### config.mk
export PLATFORM = asap7
export DESIGN_NAME = inst_enc
export DESIGN_NICKNAME = d
export VERILOG_FILES = /design/src/rtl/inst_enc.sv
export SDC_FILE = /design/constraint.sdc
export NUM_CORES = 1
export LEC_CHECK = 0
export BUFFER_PORTS_ARGS = -buffer_cell BUFx2_ASAP7_75t_R
export CAP_MARGIN = 40
export CELL_PAD_IN_SITES_DETAIL_PLACEMENT = 0
export CELL_PAD_IN_SITES_GLOBAL_PLACEMENT = 1
export CORE_MARGIN = 1.5
export CORE_UTILIZATION = 47
export CORNER = BC
export CTS_CLUSTER_DIAMETER = 25
export DETAILED_ROUTE_END_ITERATION = 6
export PLACE_DENSITY_LB_ADDON = 0.1
export RECOVER_POWER = 100
export SKIP_CTS_REPAIR_TIMING = 1
export SLEW_MARGIN = 20
export SYNTH_ARGS = -nofsm -noshare
export SYNTH_HDL_FRONTEND = slang
export SYNTH_SLANG_ARGS = --single-unit
### constraint.sdc
# times in ps, capacitances in fF
create_clock -name clk -period 721 [get_ports clk]
set_clock_uncertainty 15 [all_clocks]
set_input_delay 36.05 -clock clk [delete_from_list [all_inputs] [get_ports clk]]
set_output_delay 36.05 -clock clk [all_outputs]
set_load 1 [all_outputs]
### src/rtl/inst_enc.sv
// RV32I instruction encoder: field bundle in, 32-bit instruction word out.
// Results are held in a 2-entry in-order FIFO with delivery and error counters.
module inst_enc (
  input  logic        clk,
  input  logic        rst,
  input  logic        in_valid,
  output logic        in_ready,
  input  logic [3:0]  in_cls,
  input  logic [2:0]  in_funct3,
  input  logic [6:0]  in_funct7,
  input  logic [4:0]  in_rs1,
  input  logic [4:0]  in_rs2,
  input  logic [4:0]  in_rd,
  input  logic [31:0] in_imm,
  output logic        out_valid,
  input  logic        out_ready,
  output logic [31:0] out_inst,
  output logic        out_err,
  output logic [15:0] enc_cnt,
  output logic [15:0] err_cnt
);

  localparam logic [31:0] NOP = 32'h0000_0013;

  logic [31:0] raw;
  logic        bad;
  logic [32:0] enc;
  logic        sx11, sx12, sx20;

  assign sx11 = (&in_imm[31:11]) | ~(|in_imm[31:11]);
  assign sx12 = (&in_imm[31:12]) | ~(|in_imm[31:12]);
  assign sx20 = (&in_imm[31:20]) | ~(|in_imm[31:20]);

  always_comb begin
    raw = 32'h0;
    bad = 1'b0;
    case (in_cls)
      4'd0: begin
        raw = {in_imm[11:0], in_rs1, in_funct3, in_rd, 7'b0000011};
        bad = ~sx11;
      end
      4'd1: begin
        raw = {in_imm[11:5], in_rs2, in_rs1, in_funct3,
               in_imm[4:0], 7'b0100011};
        bad = ~sx11;
      end
      4'd2: begin
        raw = {in_imm[12], in_imm[10:5], in_rs2, in_rs1, in_funct3,
               in_imm[4:1], in_imm[11], 7'b1100011};
        bad = ~sx12 | in_imm[0];
      end
      4'd3: begin
        raw = {in_imm[11:0], in_rs1, in_funct3, in_rd, 7'b1100111};
        bad = ~sx11;
      end
      4'd4: begin
        raw = {in_imm[20], in_imm[10:1], in_imm[11], in_imm[19:12],
               in_rd, 7'b1101111};
        bad = ~sx20 | in_imm[0];
      end
      4'd5: begin
        raw = {in_imm[31:12], in_rd, 7'b0110111};
        bad = |in_imm[11:0];
      end
      4'd6: begin
        raw = {in_imm[31:12], in_rd, 7'b0010111};
        bad = |in_imm[11:0];
      end
      4'd7: begin
        // Shifts carry funct7 in the upper immediate bits
        if (in_funct3 == 3'b001 || in_funct3 == 3'b101) begin
          raw = {in_funct7, in_imm[4:0], in_rs1, in_funct3,
                 in_rd, 7'b0010011};
          bad = |in_imm[31:5];
        end else begin
          raw = {in_imm[11:0], in_rs1, in_funct3, in_rd, 7'b0010011};
          bad = ~sx11;
        end
      end
      4'd8: begin
        raw = {in_funct7, in_rs2, in_rs1, in_funct3, in_rd, 7'b0110011};
      end
      4'd9: begin
        raw = {in_imm[11:0], in_rs1, in_funct3, in_rd, 7'b1110011};
        bad = ~sx11;
      end
      default: bad = 1'b1;
    endcase
    enc = bad ? {1'b1, NOP} : {1'b0, raw};
  end

  logic [32:0] mem_q [2];
  logic [32:0] mem_d [2];
  logic        wp_q, wp_d, rp_q, rp_d;
  logic [1:0]  cnt_q, cnt_d;
  logic [15:0] enc_cnt_q, enc_cnt_d;
  logic [15:0] err_cnt_q, err_cnt_d;
  logic        push, pop;

  assign in_ready  = (cnt_q != 2'd2);
  assign out_valid = (cnt_q != 2'd0);
  assign push      = in_valid & in_ready;
  assign pop       = out_valid & out_ready;

  assign out_inst = out_valid ? mem_q[rp_q][31:0] : 32'h0;
  assign out_err  = out_valid & mem_q[rp_q][32];
  assign enc_cnt  = enc_cnt_q;
  assign err_cnt  = err_cnt_q;

  always_comb begin
    mem_d     = mem_q;
    wp_d      = wp_q;
    rp_d      = rp_q;
    cnt_d     = cnt_q;
    enc_cnt_d = enc_cnt_q;
    err_cnt_d = err_cnt_q;
    if (push) begin
      mem_d[wp_q] = enc;
      wp_d        = ~wp_q;
    end
    if (pop) begin
      rp_d      = ~rp_q;
      enc_cnt_d = enc_cnt_q + 16'd1;
      if (mem_q[rp_q][32]) err_cnt_d = err_cnt_q + 16'd1;
    end
    case ({push, pop})
      2'b10:   cnt_d = cnt_q + 2'd1;
      2'b01:   cnt_d = cnt_q - 2'd1;
      default: cnt_d = cnt_q;
    endcase
  end

  always_ff @(posedge clk) begin
    if (rst) begin
      mem_q[0]  <= '0;
      mem_q[1]  <= '0;
      wp_q      <= 1'b0;
      rp_q      <= 1'b0;
      cnt_q     <= 2'd0;
      enc_cnt_q <= 16'd0;
      err_cnt_q <= 16'd0;
    end else begin
      mem_q     <= mem_d;
      wp_q      <= wp_d;
      rp_q      <= rp_d;
      cnt_q     <= cnt_d;
      enc_cnt_q <= enc_cnt_d;
      err_cnt_q <= err_cnt_d;
    end
  end

endmodule

Yosys cells after proc, flatten, opt, wreduce, memory -nomap -nowiden
Index checks and enable logic that the tools add are counted.
{"block": "totals", "ff_bits": 102, "inputBits": 65, "out_inout_bits": 67, "word_cells": 75}
{"block": "op_classes", "add_sub_neg": 4, "n_lt_le_gt_ge": 3, "eq_ne": 14, "muxes": 13, "bitwise_logic": 18, "reduce_logical": 16}
{"op": "$pmux 32 s10", "count": 1}
{"op": "$mux 33", "count": 5}
{"op": "$bwmux 66", "count": 1}
{"op": "$mux 32", "count": 2}
{"op": "$demux 33 s1", "count": 1}
{"op": "$add 16x1->16 const B", "count": 2}
{"op": "$reduce_or 27->1", "count": 1}
{"op": "$reduce_or 12->1", "count": 2}
{"op": "$reduce_and 21->1", "count": 1}
{"op": "$reduce_or 21->1", "count": 1}
{"op": "$reduce_and 20->1", "count": 1}
{"op": "$reduce_or 20->1", "count": 1}
{"op": "$eq 4x3->1 const B", "count": 4}
{"op": "$reduce_and 12->1", "count": 1}
{"op": "$eq 4x2->1 const B", "count": 2}
{"op": "$eq 4x4->1 const B", "count": 2}
{"op": "$not 1->1", "count": 8}
{"op": "$pmux 1 s6", "count": 1}
{"op": "$or 1x1->1", "count": 5}
{"op": "$eq 4x1->1 const B", "count": 1}
{"op": "$ge 2x2->1 const B", "count": 2}
{"op": "$logic_not 4->1", "count": 1}
{"op": "$not 1->2", "count": 2}
{"op": "$pmux 2 s2", "count": 1}
{"op": "other kinds (16)", "count": 19}

Longest topological paths before layout
Gate-level depths: netlist of the first run.
{"block": "depth", "ltp_word": 8, "ltp_mapped": 9, "mapped_depth_nobuf": 7}

Worst setup path after synthesis of the first run
OpenSTA, ideal clock, no wires.
{"block": "synth_path", "kind": "register to register", "start": "register cnt_q[1]", "end": "register err_cnt_q[12], in the netlist err_cnt[12]", "setup_time_ps": 15.0, "arrival_ps": 218.3, "t_required_ps": 691.0, "path_slack_ps": 472.7, "path_stages_with_launch": 8, "path_buffers": 0, "synth_period_minus_slack_ps": 248.3, "path_cell_list": "DFFHQNx1 -> AND2x2 -> INVx1 -> NAND2x1 -> OR5x1 -> OR3x1 -> XNOR2x2 -> AND2x2"}
{"block": "synth_via", "elab_chain_cells": 3}
{"element": "start: declaration", "line": "95", "rtl": "logic [1:0] cnt_q, cnt_d;"}
{"element": "start signal: assignment", "line": "146", "rtl": "cnt_q <= cnt_d;"}
{"element": "$reduce_bool 2->1", "line": "101", "rtl": "assign out_valid = (cnt_q != 2'd0);"}
{"element": "$and 1x1->1", "line": "103", "rtl": "assign pop = out_valid & out_ready;"}
{"element": "$reduce_and 2->1 (no source line)"}
{"element": "end signal: assignment", "line": "148", "rtl": "err_cnt_q <= err_cnt_d;"}
{"element": "end: declaration", "line": "97", "rtl": "logic [15:0] err_cnt_q, err_cnt_d;"}
No other way between the ends.
A chain may end at the register's enable or synchronous reset.

Worst setup path after layout of the first run
Same ends and word-level chain as after synthesis.

==> PnR_summary.wiki, run 1 <==
{| class="wikitable"
! Metric !! Value
|-
| Result of the run || finished, final reports clean
|-
| Final RePlAce weighted congestion || between 0.5 and 0.6
|-
| Total internal power || between 0.3 and 0.4 mW
|-
| Die X || approximately 16 um
|-
| Synth area leader || DFFHQNx1_ASAP7_75t_R
|-
| Share of power burned in combinational logic || 0.194
|-
| Aggregate routed wire length || between 1500 and 2000 um
|-
| Via count of the first global-routing pass || 5814
|-
| Worst r2r path cells || 7
|-
| Worst hold slack || 2.77 ps
|-
| Total of endpoints with negative setup slack in the final report || 0
|-
| Crit path capture || err_cnt[12]$_SDFFE_PP0P_
|-
| Final critical-path setup slack || approximately 380 ps
|-
| Required time of the critical path || about 750 ps
|-
| Portion of total power attributed to the clock network || 0.318
|-
| Estimated wirelength of the detail-placed design || 1370 um
|-
| Cell at the root of the clock tree || BUFx4_ASAP7_75t_R
|-
| Clock net sink count || 100
|-
| Achievable Freq || between 2 and 3 GHz
|-
| TritonRoute pass-1 iters || 4
|-
| Maximum VDD drop || 1960 uV
|-
| Count of filler cells inserted in the layout || 922
|-
| Net switching power of the design || 0.121 mW
|-
| Number of vias after detailed routing || just over 6000
|-
| Count of mapped cells out of synthesis || roughly 610
|-
| Most common cell after layout, fill and taps aside || BUFx2_ASAP7_75t_R
|-
| Least-Margin Pin Slew || 166 ps
|-
| Number of synthesized register bits || 100
|-
| Number of buffer and inverter instances along the worst setup path || 1
|-
| Total I/O pin count || approximately 130
|-
| Num rows || 47
|-
| Critical path's slowest cell || INVx1_ASAP7_75t_R
|-
| Xor/xnor cell area share of the yosys netlist || 0.0283
|-
| Biggest area contributors in the synthesized netlist || DFFHQNx1_ASAP7_75t_R (37%), AO32x2_ASAP7_75t_R (8.6%), INVx1_ASAP7_75t_R (5.7%), NAND2x1_ASAP7_75t_R (5.5%), OA211x2_ASAP7_75t_R (5.1%)
|-
| Initial Util || 0.483
|-
| CTS tree || built
|-
| Worst-path maximum fanout || 33
|-
| Cell class contributing the biggest share of worst-path delay || simple AND/OR/NAND/NOR gates
|-
| Syn avg cell area || roughly 0.13 um2
|-
| Area share of the largest cell type after synthesis || 0.367
|-
| Core outline area || 164 um2
|-
| Worst setup slack before clock tree synthesis || roughly 380 ps
|-
| Die boundary height || roughly 16 um
|-
| Commonest cells after routing, fill and taps aside || BUFx2_ASAP7_75t_R (140), INVx1_ASAP7_75t_R (104), DFFHQNx1_ASAP7_75t_R (100), AO32x2_ASAP7_75t_R (52), NAND2x1_ASAP7_75t_R (51)
|-
| Number of cells on the critical path || 7
|-
| Number of pins with negative max-slew slack in the final report || 0
|-
| Syn Std Cell Area || just under 80 um2
|-
| Number of levels the H-tree was split into || 3
|-
| CP Cell Sequence || AND2x2, INVx1, NAND2x1, OR5x1, OR3x1, XNOR2x2, AND2x2
|-
| Static Leak || around 56 nW
|-
| Multi-input gate area || 40.7 um2
|-
| Post-Syn Nets || between 600 and 700
|-
| Hold Fails Final Rpt || 0
|-
| Routed length per placed instance || between 2 and 2.5 um
|-
| Global-route total usage across every layer || 0.0847
|-
| R2r startpoint || cnt_q[1]$_SDFFE_PP0P_
|-
| Post-layout total power || about 0.45 mW
|-
| Top cell by count, worst path || AND2x2_ASAP7_75t_R
|-
| Clock Path Buffers || 2
|-
| CTS buffer count || 9
|-
| Pwr/cell area || approximately 5000 nW/um2
|-
| Number of warnings issued by yosys || 1
|-
| Simple-gate area share of the yosys netlist || 0.197
|-
| Area delta synth->final || 13.2%
|-
| Reg-to-reg endpoint || err_cnt[12]$_SDFFE_PP0P_
|-
| Arrival time worst endpoint || 364 ps
|-
| Post-synthesis cell type count || ~40
|-
| Post-Route Setup TNS || 0 ps
|-
| Diode count || 0
|-
| Largest net degree at the start of global routing || 63
|-
| Insertion delay of the later-clocked pin in the worst-skew pair || approximately 50 ps
|-
| Clock slew at the register clock pins of the worst setup and hold paths || 22 ps
|-
| Number of DRC violations after detailed routing || 0
|-
| Slowest Stage Delay on Critical Path || around 67 ps
|-
| Min-delay worst type || input pin to flip-flop
|-
| Post-synth top flop || DFFHQNx1_ASAP7_75t_R
|-
| Launching element type of the critical path || flip-flop
|-
| Async set-or-reset flop fraction in the synthesized netlist || 0
|-
| Share of the core filled with cells || 0.547
|-
| Share of synthesized cell area in full adder, half adder and majority cells || 0.00165
|-
| Total number of nets in the final design || ~790
|-
| Ratio of cells with drive above 1 in the final layout || 0.443
|-
| Slack of the worst reg-to-reg path || 385 ps
|-
| MaxCap Viol Count || 0
|-
| Sequential fraction of design power || 0.488
|-
| Slew margin rel. || 0.483
|-
| Wire length of the first global-routing pass || 2870 um
|-
| Initial drt markers || about 190
|-
| Detail Route Antenna Nets || 0
|-
| Total area of sequential cells || a little under 30 um2
|-
| # port buffers || 131
|-
| Fin crit share || 0.467
|-
| Crit Path Category || flip-flop to flip-flop
|-
| Time the final worst path needs with I/O delays and setup || 336 ps
|-
| Unrepaired setup endpoints after global routing || false
|-
| Share of the synthesized area in compound gates (AO/OA/AOI/OAI) || 0.287
|-
| Via/cell ratio || 7.61
|-
| Switch share || 0.271
|-
| Post-synthesis sequential area ratio || 0.367
|-
| Area of the die || 256 um2
|-
| Global route overflow || 0
|-
| Endpoint type of the worst setup path || flip-flop
|-
| Beginning of the critical path || cnt_q[1]$_SDFFE_PP0P_
|-
| Dominant combinational cell family by area after synthesis || compound AO/OA/AOI/OAI gates
|}
cell families (layout without fill, tap and decap cells):
group	count (synthesis)	count (layout)
AND/OR/NAND/NOR	169	169
XOR/XNOR	14	14
AO/OA/AOI/OAI	181	181
buffers and inverters	148	259
flip-flops	100	100
adder cells (fa/ha/maj)	1	1
worst min-delay path, cell delays in order:
cell	delay, ps
BUFx2_ASAP7_75t_R	15
AOI211x1_ASAP7_75t_R	12
OA21x2_ASAP7_75t_R	17
worst min path at each step:
stage                                      start                endpoint  slack (ps)  cells after the start
after CTS                                    rst  mem_q[34]$_SDFFE_PP0P_         -16                      2
after global placement    mem_q[32]$_SDFFE_PP0P_  mem_q[32]$_SDFFE_PP0P_          21                      1
after global routing                    in_valid   cnt_q[1]$_SDFFE_PP0P_         0.3                      3
after detailed placement  mem_q[32]$_SDFFE_PP0P_  mem_q[32]$_SDFFE_PP0P_          21                      1
final                                   in_valid   cnt_q[1]$_SDFFE_PP0P_           3                      3
after floorplan           mem_q[32]$_SDFFE_PP0P_  mem_q[32]$_SDFFE_PP0P_          19                      1
power groups by stage:
stage	combinational [mW]	sequential (mW)	clock (mW)
after floorplan	0.0728	0.227	0
after global routing	0.0905	0.219	0.150
after CTS	0.0861	0.218	0.144
after global placement	0.0841	0.227	0
final	0.0865	0.218	0.142
after detailed placement	0.0859	0.227	0
sequential cells by signal, summed over array words and instances (netlist names):
register,cells
mem_q,64
enc_cnt,16
err_cnt,16
cnt_q,2
rp_q,1
wp_q,1
cells in the mapped netlist, types with 10 or more instances:
| master | count |
|---|---|
| AND2x2_ASAP7_75t_R | 23 |
| XNOR2x2_ASAP7_75t_R | 14 |
| NAND2x1_ASAP7_75t_R | 50 |
| INVx1_ASAP7_75t_R | 104 |
| NOR2x1_ASAP7_75t_R | 11 |
| AO32x2_ASAP7_75t_R | 52 |
| DFFHQNx1_ASAP7_75t_R | 100 |
| OA211x2_ASAP7_75t_R | 35 |
| AO21x1_ASAP7_75t_R | 22 |
| OA21x2_ASAP7_75t_R | 11 |
| OR3x1_ASAP7_75t_R | 15 |
| OR4x1_ASAP7_75t_R | 10 |
| BUFx2_ASAP7_75t_R | 32 |
| AND3x1_ASAP7_75t_R | 30 |
| AO32x1_ASAP7_75t_R | 13 |
| AO222x2_ASAP7_75t_R | 12 |
| OAI21x1_ASAP7_75t_R | 13 |
final cells by class:
type                       instances  area share
multi-input combinational        365       0.453
tap                               94      0.0305
inverter                         104      0.0506
sequential                       100       0.324
clock inverter                     1     0.00130
timing repair buffer             140       0.118
clock buffer                      14      0.0219
per-stage QoR:
step	instance area, um2	std cells
after global routing	89.9	818
after floorplan	79.4	613
after global placement	86.9	795
after CTS	89.5	812
after detailed placement	87.5	797
final	89.9	818
per-layer routing:
metal / global-route usage / vias to the layer above / wire, um
M5: 0.0235 / 0 / 65
M7: 0 / - / 0
M2: 0.178 / 3344 / 676
M4: 0.0413 / 77 / 202
M6: 0 / 0 / 0
M1: - / 2423 / -
M3: 0.170 / 380 / 892
No activity file was read; power rests on OpenSTA's default activity.
==> inputs of run 2 (changes only) <==
Settings changed: ABC_AREA set to 1, CORE_UTILIZATION 47 to 40.
Clock period 721 ps to 285 ps, I/O delays scaled along.
==> run 2 against run 1 <==
Compared with the run above:
- non-clock buffer count up 92
- critical path depth down 1
- routed wire length increased by 32%
- die area is 34% higher
- combinational power increased to 4.2 times the previous value
- count of clock-buffer cells in the layout unchanged
- sequential cell count stayed put
- core utilization shrank 5.7 points
- final area increased by 27%
- highest routed layer unchanged
==> PnR_summary.wiki, run 2 <==
{| class="wikitable"
! Metric !! Value
|-
| Result of the run || finished, final reports clean (unchanged)
|-
| Post-synthesis sequential area ratio || 0.304 (was 0.367)
|-
| CTS tree || built (unchanged)
|-
| Count of mapped cells out of synthesis || 789 (was 613)
|-
| Clock net sink count || 100 (unchanged)
|-
| Insertion delay of the later-clocked pin in the worst-skew pair || 51 ps (was 50 ps)
|-
| Detail Route Antenna Nets || 0 (unchanged)
|-
| Total number of nets in the final design || 1043 (was 785)
|-
| Synth area leader || DFFHQNx1_ASAP7_75t_R (unchanged)
|-
| Async set-or-reset flop fraction in the synthesized netlist || 0 (unchanged)
|-
| Net switching power of the design || 0.426 mW (was 0.121 mW)
|-
| Endpoint type of the worst setup path || output port (was flip-flop)
|-
| Unrepaired setup endpoints after global routing || false (unchanged)
|-
| Number of levels the H-tree was split into || 3 (unchanged)
|-
| Commonest cells post-synth || AO21x1_ASAP7_75t_R (110), AOI21x1_ASAP7_75t_R (109), DFFHQNx1_ASAP7_75t_R (100) (was INVx1_ASAP7_75t_R (104), DFFHQNx1_ASAP7_75t_R (100), AO32x2_ASAP7_75t_R (52))
|-
| MaxCap Viol Count || 0 (unchanged)
|-
| Simple-gate area share of the yosys netlist || 0.289 (was 0.197)
|-
| Required time of the critical path || 256 ps (was 749 ps)
|-
| Diode count || 0 (unchanged)
|-
| Global route overflow || 0 (unchanged)
|-
| Multi-input gate area || 58.4 um2 (was 40.7 um2)
|-
| CTS buffer count || 9 (unchanged)
|-
| Cell at the root of the clock tree || BUFx4_ASAP7_75t_R (unchanged)
|-
| Post-synth top flop || DFFHQNx1_ASAP7_75t_R (unchanged)
|-
| Via/cell ratio || 6.88 (was 7.61)
|-
| Die boundary height || 18.5 um (was 16.0 um)
|-
| Most common cell in the synthesized netlist || AO21x1_ASAP7_75t_R (was INVx1_ASAP7_75t_R)
|-
| Worst-path maximum fanout || 32 (was 33)
|-
| Post-Route Setup TNS || 0 ps (unchanged)
|-
| Routed length per placed instance || 2.21 um (was 2.24 um)
|-
| Total area of sequential cells || 29.2 um2 (unchanged)
|-
| Number of pins with negative max-slew slack in the final report || 0 (unchanged)
|-
| Slack of the worst reg-to-reg path || 26 ps (was 385 ps)
|-
| Maximum VDD drop || 3790 uV (was 1960 uV)
|-
| Num rows || 56 (was 47)
|-
| Number of DRC violations after detailed routing || 0 (unchanged)
|-
| Total internal power || 0.911 mW (was 0.326 mW)
|-
| Launching element type of the critical path || flip-flop (unchanged)
|-
| Global-route total usage across every layer || 0.0833 (was 0.0847)
|-
| Largest net degree at the start of global routing || 47 (was 63)
|-
| Share of the synthesized area in compound gates (AO/OA/AOI/OAI) || 0.318 (was 0.287)
|-
| Initial drt markers || 145 (was 194)
|-
| # port buffers || 131 (unchanged)
|-
| Slew margin rel. || 0.492 (was 0.483)
|-
| Achievable Freq || roughly 3.8 GHz
|-
| Sequential fraction of design power || 0.438 (was 0.488)
|-
| Switch share || 0.319 (was 0.271)
|-
| Clock slew at the register clock pins of the worst setup and hold paths || 23 ps (was 22 ps)
|-
| Clock Path Buffers || 2 (unchanged)
|-
| Dominant combinational cell family by area after synthesis || compound AO/OA/AOI/OAI gates (unchanged)
|-
| Final RePlAce weighted congestion || 0.549 (was 0.591)
|-
| Post-synthesis cell type count || 35 (was 41)
|-
| Number of vias after detailed routing || 7536 (was 6224)
|-
| Wire length of the first global-routing pass || 3700 um (was 2870 um)
|-
| Hold Fails Final Rpt || 0 (unchanged)
|-
| Aggregate routed wire length || 2420 um (was 1840 um)
|-
| Min-delay worst type || input pin to flip-flop (unchanged)
|-
| Ratio of cells with drive above 1 in the final layout || 0.303 (was 0.443)
|-
| Area of the die || 342 um2 (was 256 um2)
|-
| Share of synthesized cell area in full adder, half adder and majority cells || 0 (was 0.00165)
|-
| Number of synthesized register bits || 100 (unchanged)
|-
| Crit Path Category || flip-flop to output port (was flip-flop to flip-flop)
|-
| Number of flip-flops under the largest register name || 64 (unchanged)
|-
| Post-Syn Nets || 854 (was 678)
|-
| Pwr/cell area || 11700 nW/um2 (was 4970 nW/um2)
|-
| Number of warnings issued by yosys || 1 (unchanged)
|-
| Most common cell after layout, fill and taps aside || BUFx2_ASAP7_75t_R (unchanged)
|-
| Die X || 18.5 um (was 16.0 um)
|-
| Area delta synth->final || 19.2% (was 13.2%)
|-
| Biggest area contributors in the synthesized netlist || DFFHQNx1_ASAP7_75t_R (30%), AOI21x1_ASAP7_75t_R (13%), AO21x1_ASAP7_75t_R (10%), NAND3x1_ASAP7_75t_R (6.9%), NAND2x1_ASAP7_75t_R (6.7%) (was DFFHQNx1_ASAP7_75t_R (37%), AO32x2_ASAP7_75t_R (8.6%), INVx1_ASAP7_75t_R (5.7%), NAND2x1_ASAP7_75t_R (5.5%), OA211x2_ASAP7_75t_R (5.1%))
|-
| Portion of total power attributed to the clock network || 0.290 (was 0.318)
|-
| Syn Std Cell Area || 95.9 um2 (was 79.4 um2)
|-
| Arrival time worst endpoint || 235 ps (was 364 ps)
|-
| Total of endpoints with negative setup slack in the final report || 0 (unchanged)
|-
| Count of filler cells inserted in the layout || 1326 (was 922)
|-
| Time the final worst path needs with I/O delays and setup || roughly 260 ps
|-
| Register ranked first by flip-flop count || mem_q (unchanged)
|-
| Xor/xnor cell area share of the yosys netlist || 0.00334 (was 0.0283)
|-
| Fin crit share || 0.927
|-
| Static Leak || 65.9 nW (was 56.3 nW)
|-
| Share of power burned in combinational logic || 0.273 (was 0.194)
|-
| Area share of the largest cell type after synthesis || 0.304 (was 0.367)
|-
| Least-Margin Pin Slew || 163 ps (was 166 ps)
|-
| Total I/O pin count || 132 (unchanged)
|-
| Initial Util || 0.411 (was 0.483)
|-
| Core outline area || 234 um2 (was 164 um2)
|-
| Worst hold slack || 1.52 ps (was 2.77 ps)
|-
| Syn avg cell area || 0.122 um2 (was 0.130 um2)
|-
| Estimated wirelength of the detail-placed design || 1780 um (was 1370 um)
|-
| TritonRoute pass-1 iters || 4 (unchanged)
|-
| Via count of the first global-routing pass || 7037 (was 5814)
|-
| Commonest cells after routing, fill and taps aside || BUFx2_ASAP7_75t_R (223), AO21x1_ASAP7_75t_R (110), AOI21x1_ASAP7_75t_R (109), DFFHQNx1_ASAP7_75t_R (100), INVx1_ASAP7_75t_R (79) (was BUFx2_ASAP7_75t_R (140), INVx1_ASAP7_75t_R (104), DFFHQNx1_ASAP7_75t_R (100), AO32x2_ASAP7_75t_R (52), NAND2x1_ASAP7_75t_R (51))
|}
-- run 2: cell types whose count changed after synthesis, sizes merged, moves of 32 or more --
| cell | before | now |
|---|---|---|
| AOI21 | 3 | 109 |
| AO32 | 65 | 8 |
| NAND3 | 2 | 42 |
| NOR2 | 11 | 76 |
| AO21 | 22 | 110 |
| OA211 | 35 | 3 |
-- run 2: metrics by stage --
step           worst slack (ps)  utilization  cell area, um2  instances  total power, mW
6_report                   20.8        0.490             114       1095             1.34
5_1_grt                    7.94        0.490             114       1095             1.38
3_3_place_gp               30.1        0.452             106        992            0.939
2_1_floorplan              63.8            -            95.9        789            0.869
4_1_cts                    14.8        0.464             108       1009             1.31
3_5_place_dp               27.5        0.454             106        993            0.942
-- run 2: final cells by class --
class	instances	share of cell area
multi-input combinational	552	0.511
clock inverter	2	0.00370
clock buffer	14	0.0180
tap	112	0.0286
inverter	83	0.0325
sequential	100	0.255
timing repair buffer	232	0.151
-- run 2: per-layer routing --
metal | routed length (um) | share of wire | track usage
M2 | 953 | 0.39 | 0.183
M3 | 1230 | 0.51 | 0.175
M4 | 150 | 0.062 | 0.0223
M5 | 84 | 0.035 | 0.0231
M6 | 0 | 0 | 0
M7 | 0 | 0 | 0
-- run 2: critical path, stage by stage (launching register included) --
cell and delay [ps]:
DFFHQNx1_ASAP7_75t_R 49, AND2x2_ASAP7_75t_R 25, BUFx3_ASAP7_75t_R 33, INVx1_ASAP7_75t_R 23, OA21x2_ASAP7_75t_R 19, OA21x2_ASAP7_75t_R 17, BUFx2_ASAP7_75t_R 14
-- run 2: cell families (layout without fill, tap and decap cells) --
kind of cell / Yosys count / count (layout)
flops: 100 / 100
buf+inv: 137 / 331
compound gates: 288 / 288
simple gates: 262 / 262
xor+xnor: 2 / 2
-- run 2: path summary, 6_finish.rpt --
kind,to,depth (start not counted),from
setup / recovery,out_inst[1],6,cnt_q[0]$_SDFFE_PP0P_
hold / removal,mem_q[23]$_SDFFE_PP0P_,6,in_imm[23]
setup reg to reg,err_cnt[10]$_SDFFE_PP0P_,8,rp_q$_SDFFE_PP0P_
hold reg to reg,enc_cnt[2]$_SDFFE_PP0P_,1,enc_cnt[2]$_SDFFE_PP0P_
-- run 2: power by group through the flow --
stage                     logic (mW)  registers [mW]  clock network [mW]
final                          0.365           0.586               0.387
after global placement         0.333           0.606                   0
after global routing           0.382           0.588               0.405
after floorplan                0.265           0.604                   0
after CTS                      0.336           0.586               0.392
after detailed placement       0.335           0.607                   0
==> inputs of run 3 (changes only) <==
Settings changed: ABC_CLOCK_PERIOD_IN_PS set to 285, RECOVER_POWER 100 to unset.
==> run 3 against run 2 <==
Compared with the run above:
- register-to-register slack improved by 27 ps
- critical path depth unchanged
- setup slack got worse by 0.15 ps
- sequential power about the same
- maximum frequency about the same
- via count about the same
==> PnR_summary.wiki, run 3 (synthesized netlist as in run 2, its figures left out) <==
{| class="wikitable"
! Metric !! Value
|-
| Result of the run || finished, final reports clean (unchanged)
|-
| R2r startpoint || rp_q$_SDFFE_PP0P_ (unchanged)
|-
| Num rows || 56 (unchanged)
|-
| Register ranked first by flip-flop count || mem_q (unchanged)
|-
| Die X || 18.5 um (unchanged)
|-
| Clock slew at the register clock pins of the worst setup and hold paths || 23 ps (about the same)
|-
| Arrival time worst endpoint || 235 ps (about the same)
|-
| Total number of nets in the final design || 1043 (unchanged)
|-
| Core outline area || 234 um2 (unchanged)
|-
| Number of levels the H-tree was split into || 3 (unchanged)
|-
| CP Cell Sequence || AND2x2, BUFx3, INVx1, OA21x2, OA21x2, BUFx2 (unchanged)
|-
| MaxCap Viol Count || 0 (unchanged)
|-
| Fin area || 115 um2 (was 114 um2)
|-
| Fin crit share || 0.928 (was 0.927)
|-
| Worst hold path startpoint || in_imm[23] (unchanged)
|-
| Launching element type of the critical path || flip-flop (unchanged)
|-
| Most common cell after layout, fill and taps aside || BUFx2_ASAP7_75t_R (unchanged)
|-
| Initial drt markers || 139 (was 145)
|-
| Area of the die || 342 um2 (unchanged)
|-
| Number of buffer and inverter instances along the worst setup path || 3 (unchanged)
|-
| Post-route insts no fill || 1095 (unchanged)
|-
| Aggregate routed wire length || 2420 um (about the same)
|-
| Initial Util || 0.411 (unchanged)
|-
| Worst-path maximum fanout || 32 (unchanged)
|-
| Portion of total power attributed to the clock network || 0.289 (was 0.290)
|-
| Number of pins with negative max-slew slack in the final report || 0 (unchanged)
|-
| Ratio of cells with drive above 1 in the final layout || 0.306 (was 0.303)
|-
| Slew margin rel. || 0.521 (was 0.492)
|-
| Insertion delay of the later-clocked pin in the worst-skew pair || 51 ps (about the same)
|-
| Cell count after placement || 993 (unchanged)
|-
| Count of filler cells inserted in the layout || 1324 (was 1326)
|-
| Commonest cells after routing, fill and taps aside || BUFx2_ASAP7_75t_R (219), AO21x1_ASAP7_75t_R (110), AOI21x1_ASAP7_75t_R (109), DFFHQNx1_ASAP7_75t_R (100), INVx1_ASAP7_75t_R (79) (was BUFx2_ASAP7_75t_R (223), AO21x1_ASAP7_75t_R (110), AOI21x1_ASAP7_75t_R (109), DFFHQNx1_ASAP7_75t_R (100), INVx1_ASAP7_75t_R (79))
|-
| Global-route total usage across every layer || 0.0833 (unchanged)
|-
| Multi-input gate area || 58.6 um2 (was 58.4 um2)
|-
| Largest net degree at the start of global routing || 47 (unchanged)
|-
| Number of DRC violations after detailed routing || 0 (unchanged)
|-
| Critical path's slowest cell || DFFHQNx1_ASAP7_75t_R (unchanged)
|-
| Pwr/cell area || 11700 nW/um2 (about the same)
|-
| Die boundary height || 18.5 um (unchanged)
|-
| Unrepaired setup endpoints after global routing || false (unchanged)
|-
| Global route overflow || 0 (unchanged)
|-
| Clock Path Buffers || 2 (unchanged)
|-
| Share of the core filled with cells || 0.491 (was 0.490)
|-
| Top cell by count, worst path || OA21x2_ASAP7_75t_R (unchanged)
|-
| Area delta synth->final || 19.5% (was 19.2%)
|-
| Beginning of the critical path || cnt_q[0]$_SDFFE_PP0P_ (unchanged)
|-
| Total I/O pin count || 132 (unchanged)
|-
| Hold Fails Final Rpt || 0 (unchanged)
|-
| Achievable Freq || 3.78 GHz (was 3.79 GHz)
|-
| Cell class contributing the biggest share of worst-path delay || buffers and inverters (unchanged)
|-
| Total area of sequential cells || 29.2 um2 (unchanged)
|-
| Estimated wirelength of the detail-placed design || 1780 um (unchanged)
|-
| Share of power burned in combinational logic || 0.273 (about the same)
|-
| Diode count || 0 (unchanged)
|-
| Final RePlAce weighted congestion || 0.549 (unchanged)
|-
| Number of flip-flops under the largest register name || 64 (unchanged)
|-
| # port buffers || 131 (unchanged)
|-
| Wire length of the first global-routing pass || 3700 um (unchanged)
|-
| Via count of the first global-routing pass || 7037 (unchanged)
|-
| Via/cell ratio || 6.88 (about the same)
|-
| Switch share || 0.318 (was 0.319)
|-
| TritonRoute pass-1 iters || 4 (unchanged)
|-
| Clock net sink count || 100 (unchanged)
|-
| Area after DPL || 106 um2 (unchanged)
|-
| Routed length per placed instance || 2.21 um (about the same)
|-
| Number of vias after detailed routing || 7534 (was 7536)
|-
| Time the final worst path needs with I/O delays and setup || 264 ps (about the same)
|-
| Cell at the root of the clock tree || BUFx4_ASAP7_75t_R (unchanged)
|-
| Required time of the critical path || 256 ps (about the same)
|-
| Slowest Stage Delay on Critical Path || 49 ps (about the same)
|-
| Worst setup slack before clock tree synthesis || 27.5 ps (unchanged)
|-
| Total internal power || 0.912 mW (was 0.911 mW)
|-
| Maximum VDD drop || 3790 uV (about the same)
|-
| Post-Route Setup TNS || 0 ps (unchanged)
|-
| Min-delay worst type || input pin to flip-flop (unchanged)
|-
| Static Leak || 66.4 nW (was 65.9 nW)
|-
| Sequential fraction of design power || 0.438 (about the same)
|-
| Final critical-path setup slack || 20.7 ps (was 20.8 ps)
|-
| Endpoint type of the worst setup path || output port (unchanged)
|-
| CTS tree || built (unchanged)
|-
| Least-Margin Pin Slew || 153 ps (was 163 ps)
|-
| Total of endpoints with negative setup slack in the final report || 0 (unchanged)
|-
| Net switching power of the design || 0.426 mW (about the same)
|-
| Crit Path Category || flip-flop to output port (unchanged)
|-
| Detail Route Antenna Nets || 0 (unchanged)
|-
| CTS buffer count || 9 (unchanged)
|}
-- run 3: layer usage --
metal	GRT usage	wire (um)	share of wire
M2	0.183	947	0.39
M3	0.175	1230	0.51
M4	0.0223	156	0.064
M5	0.0231	85	0.035
M6	0	0	0
M7	0	0	0
-- run 3: power by group through the flow --
stage	registers (mW)	logic (mW)	clock network, mW
5_1_grt	0.588	0.384	0.405
2_1_floorplan	0.604	0.265	0
3_3_place_gp	0.606	0.333	0
6_report	0.586	0.366	0.387
4_1_cts	0.586	0.336	0.392
3_5_place_dp	0.607	0.335	0
-- run 3: worst paths after layout --
kind	end	depth (start not counted)	slack, ps
max	out_inst[1]	6	21
min	mem_q[23]$_SDFFE_PP0P_	6	1
max reg2reg	err_cnt[10]$_SDFFE_PP0P_	8	53
min reg2reg	enc_cnt[2]$_SDFFE_PP0P_	1	28
-- run 3: worst register-to-register path, stage delays in order, from the launching register on --
cell	delay (ps)
DFFHQNx1_ASAP7_75t_R	54
NAND2x1_ASAP7_75t_R	20
AOI21x1_ASAP7_75t_R	16
NAND2x2_ASAP7_75t_R	24
NOR3x2_ASAP7_75t_R	20
NAND2x2_ASAP7_75t_R	17
NOR2x2_ASAP7_75t_R	17
NAND3x2_ASAP7_75t_R	19
AND3x2_ASAP7_75t_R	22
-- run 3: area by class of cell --
type / count / area share
flip-flops and latches: 100 / 0.254
clock inverters: 2 / 0.00369
multi-input cells: 552 / 0.511
well taps: 112 / 0.0285
repair buffers: 232 / 0.152
clock buffers: 14 / 0.0179
inverters: 83 / 0.0324
-- run 3: through the flow --
stage               hold WS, ps  total power [mW]
finish                     1.29              1.34
global route               1.06              1.38
CTS                       -25.8              1.31
detailed placement         26.9             0.942
global placement           26.8             0.939
floorplan                  12.1             0.869
